[src/rtl/demux_pkg.sv]
// Shared constants and helpers for the 1:2 stream demultiplexer.
package demux_pkg;

    // Select encoding matches the 2:1 mux, so mux(demux(x)) == x for the same sel.
    localparam int unsigned SEL_A = 1;
    localparam int unsigned SEL_B = 0;

    // Only codes 0 and 1 route somewhere; anything else is dropped.
    function automatic logic sel_legal(input logic [31:0] sel);
        return (sel < 32'd2);
    endfunction

    // Saturation value of a drop counter that is w bits wide.
    function automatic int unsigned drop_cnt_max(input int unsigned w);
        if (w >= 32) begin
            return 32'hFFFF_FFFF;
        end
        return (32'd1 << w) - 32'd1;
    endfunction

endpackage

[src/rtl/demux_stream_out_slot.sv]
// One-beat output buffer behind a valid/ready handshake.
module demux_out_slot #(
    parameter int unsigned WIDTH = 32
) (
    input  logic             clk,
    input  logic             rst,
    input  logic             load,
    input  logic [WIDTH-1:0] din,
    output logic [WIDTH-1:0] dout,
    output logic             valid,
    input  logic             ready,
    output logic             free
);

    // Slot can take a beat when empty or when its beat leaves this cycle.
    always_comb begin
        free = !valid || ready;
    end

    // Load has priority; otherwise the held beat clears once the sink takes it.
    always_ff @(posedge clk) begin
        if (rst) begin
            valid <= 1'b0;
            dout  <= '0;
        end else if (load) begin
            valid <= 1'b1;
            dout  <= din;
        end else if (ready) begin
            valid <= 1'b0;
        end
    end

endmodule

[src/rtl/demux_stream.sv]
// 1:2 registered stream demultiplexer with illegal-select drop counting.
module demux_stream
    import demux_pkg::*;
#(
    parameter int unsigned WIDTH     = 32,
    parameter int unsigned SEL_WIDTH = 1,
    parameter int unsigned CNT_WIDTH = 8
) (
    input  logic                 clk,
    input  logic                 rst,
    input  logic [WIDTH-1:0]     din,
    input  logic [SEL_WIDTH-1:0] din_sel,
    input  logic                 din_valid,
    output logic                 din_ready,
    output logic [WIDTH-1:0]     a,
    output logic                 a_valid,
    input  logic                 a_ready,
    output logic [WIDTH-1:0]     b,
    output logic                 b_valid,
    input  logic                 b_ready,
    output logic                 drop,
    output logic [CNT_WIDTH-1:0] drop_cnt
);

    localparam logic [CNT_WIDTH-1:0] CNT_MAX = CNT_WIDTH'(drop_cnt_max(CNT_WIDTH));

    logic legal;
    logic to_a;
    logic to_b;
    logic a_free;
    logic b_free;
    logic accept;
    logic load_a;
    logic load_b;

    // Decode select; a stalled target blocks din even if the other port is free.
    always_comb begin
        legal     = sel_legal(32'(din_sel));
        to_a      = (din_sel == SEL_WIDTH'(SEL_A));
        to_b      = (din_sel == SEL_WIDTH'(SEL_B));
        din_ready = 1'b0;
        if (!rst) begin
            if (legal) begin
                din_ready = to_a ? a_free : b_free;
            end else begin
                din_ready = 1'b1;
            end
        end
        accept = din_valid && din_ready;
        load_a = accept && legal && to_a;
        load_b = accept && legal && to_b;
    end

    demux_out_slot #(.WIDTH(WIDTH)) u_slot_a (
        .clk   (clk),
        .rst   (rst),
        .load  (load_a),
        .din   (din),
        .dout  (a),
        .valid (a_valid),
        .ready (a_ready),
        .free  (a_free)
    );

    demux_out_slot #(.WIDTH(WIDTH)) u_slot_b (
        .clk   (clk),
        .rst   (rst),
        .load  (load_b),
        .din   (din),
        .dout  (b),
        .valid (b_valid),
        .ready (b_ready),
        .free  (b_free)
    );

    // Pulse on each discarded beat and count it, holding at the maximum.
    always_ff @(posedge clk) begin
        if (rst) begin
            drop     <= 1'b0;
            drop_cnt <= '0;
        end else begin
            drop <= accept && !legal;
            if (accept && !legal && (drop_cnt != CNT_MAX)) begin
                drop_cnt <= drop_cnt + CNT_WIDTH'(1);
            end
        end
    end

endmodule
[config.mk]
export PLATFORM = asap7
export DESIGN_NAME = demux_stream
export DESIGN_NICKNAME = d
export VERILOG_FILES = /design/src/rtl/demux_pkg.sv /design/src/rtl/demux_stream_out_slot.sv /design/src/rtl/demux_stream.sv
export SDC_FILE = /design/constraint.sdc
export NUM_CORES = 1
export LEC_CHECK = 0
export ABC_CLOCK_PERIOD_IN_PS = 580
export BUFFER_PORTS_ARGS = -buffer_cell BUFx2_ASAP7_75t_R
export CAP_MARGIN = 5
export CORE_AREA = 1 1 13.6 13.8
export CORNER = TC
export DETAILED_ROUTE_END_ITERATION = 8
export DIE_AREA = 0 0 14.6 14.8
export GPL_TIMING_DRIVEN = 1
export PLACE_DENSITY = 0.55
export SYNTH_ARGS = -nofsm -noshare
export SYNTH_HDL_FRONTEND = slang
export SYNTH_SLANG_ARGS = --single-unit
[constraint.sdc]
# times in ps, capacitances in fF
create_clock -name clk -period 580 [get_ports clk]
set_input_delay 116 -clock clk [delete_from_list [all_inputs] [get_ports clk]]
set_output_delay 116 -clock clk [all_outputs]
set_load 2 [all_outputs]
==> run metrics, run 1 <==
register share of total power=0.528; Setup TNS=0 ps; CTS Buffer Depth=2; largest area contributor in the netlist=DFFHQNx1; fill cell count=a little under 900; top cells by count, synth=INVx1, DFFHQNx1, NOR2x1; Power, Total=0.2840 mW; drt drc=0; Post-Synthesis Cell Area=46.85 um2; ratio of final minimum period to clock period=0.7206; clock insertion delay at the later pin of the skew report=between 60 and 70 ps; proportion of power drawn by combinational gates=0.170; chip width=14.60 um; Compound-Gate Fraction of Synth Area=0.1388; setup bufs post-CTS=0; cts bufs inserted=9; top cells by area, synth=DFFHQNx1, AND5x1, NOR2x1; Max FO, Critical Path=35; CTS Sinks=66; area share of fa/ha/maj cells after synthesis=0; post-synthesis xor/xnor area fraction=0; NetSw=about 0.079 mW; Rows=47; minimum clock period=between 400 and 500 ps; skew final=approximately 3.7 ps; Worst EP required=between 400 and 500 ps; internal power=between 0.2 and 0.25 mW; Max rail drop VDD=roughly 0.90 mV; worst slew pin tran=approximately 220 ps; largest family of logic cells by synthesized area=simple AND/OR/NAND/NOR gates; IO buf count=104; max_cap viols=0; first-iteration detailed-routing DRC count=81; CTS tree=done; DR vias=about 3600; average size of a mapped cell=0.1210 um2; worst reg2reg setup slack=344 ps; Main synth FF type=DFFHQNx1; synth unique cells=18; htree depth=3; post-route ant nets=0; Arr. time, crit path=~300 ps; worst rel slew slack=0.3198; startpoint type of the worst setup path=input pin; total count of hold-check failures in the final report=0; status=finished, final reports clean; DR pass1 iterations=4; WL/cell=between 2 and 2.5 um; gpl congestion=~0.53; DP Wirelength=a little under 800 um; Sw Ratio=0.2791; vias in the first global route=roughly 3400; final setup violating endpoints=0; largest net degree at the start of global routing=66; Slew Limit Fails=0; critical path startpoint=din_sel; Worst Setup EP=din_ready; R2R Path End=u_slot_b.dout[11]; Clk Tree Root Cell=BUFx4; Die Y-Extent=between 10 and 15 um; Async SR Flop Fraction=0; count leader, synth=INVx1; Clk pwr share=0.302; Synth top area share=0.4108; leakage=48.23 nW; Post-Syn Instances=around 390; vias per cell=6.361; Die ar.=between 200 and 250 um2; Synth Warn #=1; CTS Hold Buffers Added=0; RSZ-0062 raised after global routing=no; layout overhead on the synthesized area=17.46%; Synth Register Bits=66; drt total wl=1.131 mm; HP Class=reg -> reg; fin nets=about 500; f_max=between 2000 and 2500 MHz; GR Overflow Total=0; share of cells above drive strength 1=0.3582; CTS clk-pin slew, worst paths=about 20 ps; first-pass GRT wire length=1.728 mm; IO Count=approximately 110; ANT cells=0; core area=approximately 160 um2; simple-gate portion of the synthesized area=0.2932; critical path type=in -> out; Worst R2R Start=u_slot_b.valid; CP Capture Type=primary output; post-synthesis sequential area ratio=0.4108; PwrDens=just over 5000 nW/um2; Initial Util=0.2947; Tot GR Track Use=0.06376; reg2reg path depth=3; post-CTS sizing=0
## how the worst min path moves through the flow
stage,end,from,slack [ps],cells after the start
6_report,u_slot_b.dout[8],u_slot_b.dout[8],73,2
5_1_grt,u_slot_b.dout[1],u_slot_b.dout[1],75,2
4_1_cts,u_slot_b.dout[28],u_slot_b.dout[28],74,2
3_5_place_dp,u_slot_b.dout[28],u_slot_b.dout[28],73,2
3_3_place_gp,u_slot_b.dout[22],u_slot_b.dout[22],73,2
2_1_floorplan,u_slot_b.dout[19],u_slot_b.dout[19],70,2
## worst max-delay path, stage by stage
cell and delay (ps):
BUFx2 60, INVx4 49, OA211x2 46, BUFx2 23
## routing by layer
metal | track usage | wire [um] | vias up
M3 | 0.1146 | 483 | 221
M2 | 0.1418 | 469 | 1833
M4 | 0.02732 | 111 | 72
M7 | 0 | 0 | -
M6 | 0 | 0 | 0
M1 | - | - | 1455
M5 | 0.03001 | 66 | 0
## layout make-up
cell class / count / area, um2 / share of cell area
Sequential cell: 66 / 19.25 / 0.3498
Tie cell: 9 / 0.3937 / 0.007154
Clock buffer: 14 / 1.327 / 0.02411
Tap cell: 94 / 2.741 / 0.04981
Timing Repair Buffer: 107 / 7.859 / 0.1428
Inverter: 69 / 3.076 / 0.05591
Multi-Input combinational cell: 202 / 20.24 / 0.3678
Clock inverter: 2 / 0.1458 / 0.002650
## cells by family (layout without fill, tap and decap cells)
logic type,Yosys count,in the layout
AOI/OAI and AO/OA,67,67
buffers and inverters,118,192
DFF,66,66
other,1,9
and+or+nand+nor,135,135
## power by group through the flow
stage / clock network [mW] / registers, mW / logic [mW]
2_1_floorplan: 0 / 0.154 / 0.0368
3_3_place_gp: 0 / 0.155 / 0.0486
3_5_place_dp: 0 / 0.155 / 0.0486
4_1_cts: 0.0875 / 0.150 / 0.0488
5_1_grt: 0.0927 / 0.150 / 0.0510
6_report: 0.0858 / 0.150 / 0.0483
## registers in the layout (all words and copies together), names as in the netlist
register / count
u_slot_a.dout: 32
u_slot_b.dout: 32
u_slot_a.valid: 1
u_slot_b.valid: 1
## metrics by stage
step           setup WS (ps)  hold slack, ps  instance area (um2)  std cells    util
6_report               162.1           72.89                55.02        563  0.3461
3_5_place_dp           164.0           72.65                53.55        547  0.3368
4_1_cts                164.2           73.51                55.02        563  0.3461
3_3_place_gp           165.2           73.43                53.55        547  0.3368
2_1_floorplan          245.5           70.44                47.20        395       -
5_1_grt                155.3           75.42                55.02        563  0.3461
## cell usage in the layout, fill, tap and decap left out
| master | count |
|---|---|
| BUFx2 | 107 |
| INVx1 | 67 |
| NOR2x1 | 66 |
| DFFHQNx1 | 66 |
| AND5x1 | 64 |
| AO21x2 | 38 |
| AO21x1 | 26 |
| TIELOx1 | 9 |
| BUFx4 | 9 |
| BUFx3 | 4 |
| OR2x2 | 2 |
| OR4x2 | 2 |
| AOI21x1 | 2 |
| INVx3 | 2 |
| INVx4 | 1 |
| OR3x1 | 1 |
| INVx2 | 1 |
| OA211x2 | 1 |
| BUFx4f | 1 |
(Power assumes the default switching activity.)
==> inputs of run 2 (changes only) <==
ABC_CLOCK_PERIOD_IN_PS = 410   (was 580)
clock period = 410 ps   (was 580 ps; I/O delays follow)
==> run metrics, run 2 (synthesis results as in run 1) <==
status=finished, final reports clean; minimum clock period=just over 300 ps; CTS clk-pin slew, worst paths=25 ps (+5 ps); share of cells above drive strength 1=0.3623 (+0.004079); GR Overflow Total=0 (unchanged); post-CTS sizing=0 (unchanged); Max rail drop VDD=1.830 mV (+100%); CTS tree=done; top flop regs=u_slot_a.dout (32), u_slot_b.dout (32); R2R Path End=u_slot_b.dout[18]; critical path type=reg -> out; htree depth=3 (unchanged); DR top layer=M5; clock insertion delay at the later pin of the skew report=62 ps (about the same); PwrDens=7593 nW/um2 (+47%); layout overhead on the synthesized area=18.61%; Clk pwr share=0.334 (+0.032); Sw Ratio=0.2884 (+0.009215); critical path startpoint=u_slot_b.valid; Initial Util=0.2947 (unchanged); proportion of power drawn by combinational gates=0.164 (-0.006); first-pass GRT wire length=1.798 mm (+4.1%); IO Count=114 (unchanged); IO buf count=104 (unchanged); most common cell after layout, fill and taps aside=BUFx2; startpoint type of the worst setup path=flip-flop; Rows=47 (unchanged); DR pass1 iterations=3 (-1); WL M3=504 um (+4.3%); f_max=3293 MHz; Post-Place Setup Slack=104.4 ps (-59.57 ps); RSZ-0062 raised after global routing=no; DR vias=3742 (+4.5%); internal power=0.3002 mW (+47%); wire length on M2=470 um (+0.21%); Worst R2R Start=u_slot_b.valid; CP max stage delay=66 ps (+6 ps); max_cap viols=0 (unchanged); setup bufs post-CTS=0 (unchanged); worst reg2reg setup slack=173 ps (-171 ps); Slew Limit Fails=0 (unchanged); Clk Tree Root Cell=BUFx4; drt drc=0 (unchanged); DP Wirelength=783.6 um (+1.1%); CTS Sinks=66 (unchanged); Worst Path Buf+Inv=1 (-2); Slowest cell on crit path=DFFHQNx1; Max FO, Critical Path=4 (-89%); Setup TNS=0 ps (unchanged); most frequent cells in the layout=BUFx2, INVx1, NOR2x1, DFFHQNx1, AND5x1; chip width=14.60 um (unchanged); NetSw=0.1217 mW (+53%); ANT cells=0 (unchanged); Inst Count DP=550 (+0.55%); total count of hold-check failures in the final report=0 (unchanged); Die Y-Extent=14.80 um (unchanged); vias in the first global route=3495 (+1.8%); largest net degree at the start of global routing=65 (-1.5%); critical path depth=3 (-1); CTS Hold Buffers Added=0 (unchanged); drt total wl=1.159 mm (+2.5%); worst rel slew slack=0.5345 (+0.2148); CTS Buffer Depth=2 (unchanged); first-iteration detailed-routing DRC count=67 (-17%); Arr. time, crit path=222 ps (-80 ps); fin nets=505 (+0.60%); gpl congestion=0.5330 (+1.4%); Tot GR Track Use=0.06608 (+0.002318); register share of total power=0.502 (-0.026); CP Capture Type=primary output; ratio of final minimum period to clock period=0.7406; post-route setup slack=106.4 ps (-55.68 ps); vias per cell=6.611 (+3.9%); family with the most delay on the worst path=flip-flops; reg2reg path depth=3 (unchanged); Worst EP required=328 ps (-136 ps); worst slew pin tran=148.9 ps (-68.72 ps); post-route ant nets=0 (unchanged); skew final=3.242 ps (-0.4307 ps); Non-Filler Instances=566 (+0.53%); Die ar.=216.1 um2 (unchanged); Hold Slack=54.66 ps (-18.23 ps); HP Class=in -> reg; routed wl M4=126 um (+14%); core area=159.0 um2 (unchanged); crit path cell chain=OR3x1 > OA211x2 > BUFx2; final setup violating endpoints=0 (unchanged); WL/cell=2.048 um (+1.9%); Worst Setup EP=din_ready; leakage=49.17 nW (+1.9%); cts bufs inserted=9 (unchanged)
-- run 2: changes by cell type in the layout (fill, tap and decap cells not counted) --
| cell | change |
|---|---|
| BUFx2 | -4 |
| BUFx4f | -1 |
| BUFx3 | +3 |
| BUFx10 | +2 |
| INVx5 | +2 |
| INVx3 | +1 |
-- run 2: layer usage --
metal	up-vias	track usage
M1	1461	-
M4	74	0.02824
M5	0	0.02864
M2	1928	0.1534
M3	279	0.1150
M7	-	0
M6	0	0
-- run 2: per-stage QoR --
stage	utilization	instance area (um2)	total power, mW
floorplan	-	47.20	0.2705
global placement	0.3385	53.81	0.2892
detailed placement	0.3385	53.81	0.2892
CTS	0.3495	55.56	0.4244
global route	0.3495	55.56	0.4342
finish	0.3495	55.56	0.4219
-- run 2: worst min-delay path by stage --
stage                 startpoint                 to  slack [ps]  cells after the start
2_1_floorplan  u_slot_b.dout[19]  u_slot_b.dout[19]          70                      2
3_3_place_gp    u_slot_b.dout[8]   u_slot_b.dout[8]          74                      2
3_5_place_dp   u_slot_b.dout[27]  u_slot_b.dout[27]          73                      2
4_1_cts                  din[27]  u_slot_b.dout[27]          53                      3
5_1_grt                  din[27]  u_slot_b.dout[27]          51                      3
6_report                 din[27]  u_slot_b.dout[27]          55                      3
-- run 2: area by class of cell --
cell class / instances / area (um2)
well taps: 94 / 2.741
fillers: 822 / 103.4
repair buffers: 110 / 8.121
multi-input cells: 202 / 20.24
clock buffers: 11 / 1.327
inverters: 69 / 3.076
tie cells: 9 / 0.3937
flip-flops and latches: 66 / 19.25
clock inverters: 5 / 0.4228
-- run 2: power groups by stage --
stage | sequential (mW) | combinational (mW) | clock (mW)
final | 0.212 | 0.0694 | 0.141
after CTS | 0.212 | 0.0699 | 0.143
after floorplan | 0.218 | 0.0521 | 0
after global placement | 0.220 | 0.0695 | 0
after global routing | 0.213 | 0.0731 | 0.149
after detailed placement | 0.220 | 0.0696 | 0
-- run 2: worst register-to-register path: stages, from the launching register on --
cell	delay [ps]
DFFHQNx1	66
NOR2x1	18
OR4x2	97
AO21x2	53
==> inputs of run 3 (changes only) <==
ABC_AREA = 1   (was unset)
ABC_CLOCK_PERIOD_IN_PS = 250   (was 410)
PLACE_DENSITY = 0.57   (was 0.55)
clock period = 250 ps   (was 410 ps; I/O delays follow)
==> run metrics, run 3 <==
Clk Tree Root Cell=BUFx4; htree depth=3 (unchanged); CP Capture Type=primary output; Max FO, Critical Path=3 (-1); R2R Path End=u_slot_b.dout[21]; family with the most delay on the worst path=flip-flops; post-layout util=0.3605 (+0.01100); Synth Register Bits=66 (unchanged); minimum clock period=253.2 ps; core area=159.0 um2 (unchanged); first-pass GRT wire length=1.506 mm (-16%); top cells by area, synth=DFFHQNx1, AOI21x1, OAI21x1; synth unique cells=20 (+2); most frequent cells in the layout=BUFx2, INVx1, DFFHQNx1; WL M3=459 um (-8.9%); CTS tree=done; first-iteration detailed-routing DRC count=22 (-67%); chip width=14.60 um (unchanged); largest area contributor in the netlist=DFFHQNx1; critical path type=reg -> out; crit path cell chain=NOR2x1 > AOI21x1 > AND2x2 > BUFx6f; CTS Sinks=66 (unchanged); post-route setup slack=-3.200 ps (-109.6 ps); failing checks=negative setup slack; post-synthesis sequential area ratio=0.4144 (+0.003612); reg2reg path depth=8 (+5); Slew Limit Fails=0 (unchanged); ANT cells=0 (unchanged); NetSw=0.1896 mW (+56%); Arr. time, crit path=203 ps (-18 ps); proportion of power drawn by combinational gates=0.172 (+0.008); HP Class=in -> reg; Sw Ratio=0.2836 (-0.004765); skew final=4.236 ps (+0.9948 ps); CTS Buffer Depth=2 (unchanged); vias in the first global route=3111 (-11%); DR pass1 iterations=2 (-1); Post-Syn Instances=340 (-12%); status=complete, but fails checks; CP max stage delay=59 ps (-6 ps); Synth Warn #=1 (unchanged); Die Y-Extent=14.80 um (unchanged); f_max=3949 MHz; drt total wl=949 um (-18%); count leader, synth=INVx1; Initial Util=0.2921 (-0.002573); average size of a mapped cell=0.1366 um2 (+13%); max_cap viols=0 (unchanged); largest net degree at the start of global routing=33 (-49%); Main synth FF type=DFFHQNx1; clock insertion delay at the later pin of the skew report=63 ps (about the same); final setup violating endpoints=1 (+1); CTS clk-pin slew, worst paths=21 ps (-3 ps); Rows=47 (unchanged); share of cells above drive strength 1=0.3844 (+0.02216); Hold Path End=u_slot_a.dout[20]; vias per cell=5.605 (-15%); worst rel slew slack=0.7236 (+0.1891); leakage=50.53 nW (+2.8%); internal power=0.4789 mW (+60%); top flop regs=u_slot_a.dout (32), u_slot_b.dout (32); fin nets=484 (-4.2%); most common cell after layout, fill and taps aside=BUFx2; Async SR Flop Fraction=0 (unchanged); startpoint type of the worst setup path=flip-flop; IO buf count=104 (unchanged); Clk pwr share=0.324 (-0.010); routed wl M4=85 um (-33%); register share of total power=0.504 (+0.002); post-route ant nets=0 (unchanged); Worst EP required=200 ps (-128 ps); Post-Synthesis Cell Area=46.44 um2 (-0.87%); layout overhead on the synthesized area=23.42%; top cells by count, synth=INVx1, DFFHQNx1, AOI21x1; RSZ-0062 raised after global routing=yes; GR Overflow Total=0 (unchanged); DR vias=3049 (-19%); total count of hold-check failures in the final report=0 (unchanged); Max rail drop VDD=2.788 mV (+52%); Tot GR Track Use=0.05770 (-0.008375); WL/cell=1.744 um (-15%); worst reg2reg setup slack=13 ps (-160 ps); hold path cells=3 (unchanged); DP Wirelength=757.3 um (-3.4%); Synth top area share=0.4144 (+0.003612); drt drc=0 (unchanged); Slowest cell on crit path=DFFHQNx1; Worst R2R Start=u_slot_a.valid; Hold Crit Start=din[20]; ratio of final minimum period to clock period=1.013; IO Count=114 (unchanged); cts bufs inserted=9 (unchanged); Worst Path Buf+Inv=1 (unchanged); wire length on M2=325 um (-31%); gpl congestion=0.5519 (+3.5%); PwrDens=11670 nW/um2 (+54%); worst slew pin tran=88.44 ps (-60.50 ps); Power, Total=0.6686 mW (+58%); Die ar.=216.1 um2 (unchanged); fill cell count=797 (-3.0%)
[run 3: layer usage]
layer	GRT usage	share of wire	up-vias
M7	0	0	-
M6	0	0	0
M5	0.03429	0.083	0
M4	0.03341	0.090	84
M3	0.1146	0.48	145
M2	0.1017	0.34	1566
M1	-	-	1254
[run 3: worst max path at each step]
stage	from	endpoint	slack, ps	depth (start not counted)
finish	u_slot_a.valid	din_ready	-3	4
global route	u_slot_a.valid	din_ready	-14	4
floorplan	u_slot_a.valid	u_slot_b.dout[0]	24	7
global placement	din_sel	u_slot_a.valid	15	6
detailed placement	a_ready	u_slot_b.dout[21]	16	8
CTS	u_slot_a.valid	din_ready	-6	4
[run 3: stage by stage]
stage | hold WS [ps] | setup WS [ps] | setup TNS [ps] | cell area [um2] | std cells
3_3_place_gp | 52.66 | 15.16 | 0 | 55.36 | 526
3_5_place_dp | 53.08 | 16.07 | 0 | 55.36 | 526
6_report | 9.937 | -3.200 | -3.200 | 57.31 | 544
2_1_floorplan | 51.36 | 24.26 | 0 | 46.79 | 348
4_1_cts | 7.018 | -5.997 | -5.997 | 57.31 | 544
5_1_grt | 5.844 | -13.74 | -13.74 | 57.31 | 544
[run 3: layout make-up]
type | count | area (um2) | share of cell area
Clock buffer | 14 | 1.545 | 0.02697
Clock inverter | 1 | 0.07290 | 0.001272
Inverter | 70 | 3.106 | 0.05418
Multi-Input combinational cell | 170 | 20.75 | 0.3620
Sequential cell | 66 | 19.25 | 0.3358
Tap cell | 94 | 2.741 | 0.04782
Tie cell | 9 | 0.3937 | 0.006868
Timing Repair Buffer | 120 | 9.462 | 0.1651
[run 3: power by group through the flow]
stage               Clock (mW)  Sequential (mW)  Combinational (mW)
finish                   0.217            0.337               0.115
global placement             0            0.350               0.115
floorplan                    0            0.349              0.0797
global route             0.231            0.337               0.122
detailed placement           0            0.350               0.116
CTS                      0.221            0.337               0.117
[run 3: kinds of logic (layout without fill, tap and decap cells)]
| group | Yosys count | count (layout) | share of synthesized area |
|---|---|---|---|
| other | 1 | 9 | 0.0009419 |
| buffers and inverters | 103 | 205 | 0.1378 |
| and+or+nand+nor | 39 | 39 | 0.1184 |
| DFF | 66 | 66 | 0.4144 |
| AOI/OAI and AO/OA | 131 | 131 | 0.3284 |
[run 3: repair_timing]
action	CTS	global route
hold buffers	0	0
pin swaps	5	4
setup buffers	3	0
resized for setup	2	0
cloned	0	0
endpoints found under the setup margin	1	1
[run 3: worst reg2reg max path, delay by kind of cell, from the launching register on]
| family | cells | stage delay (ps) |
|---|---|---|
| buf+inv | 2 | 60 |
| simple gates | 4 | 72 |
| compound gates | 2 | 31 |
| flops | 1 | 59 |
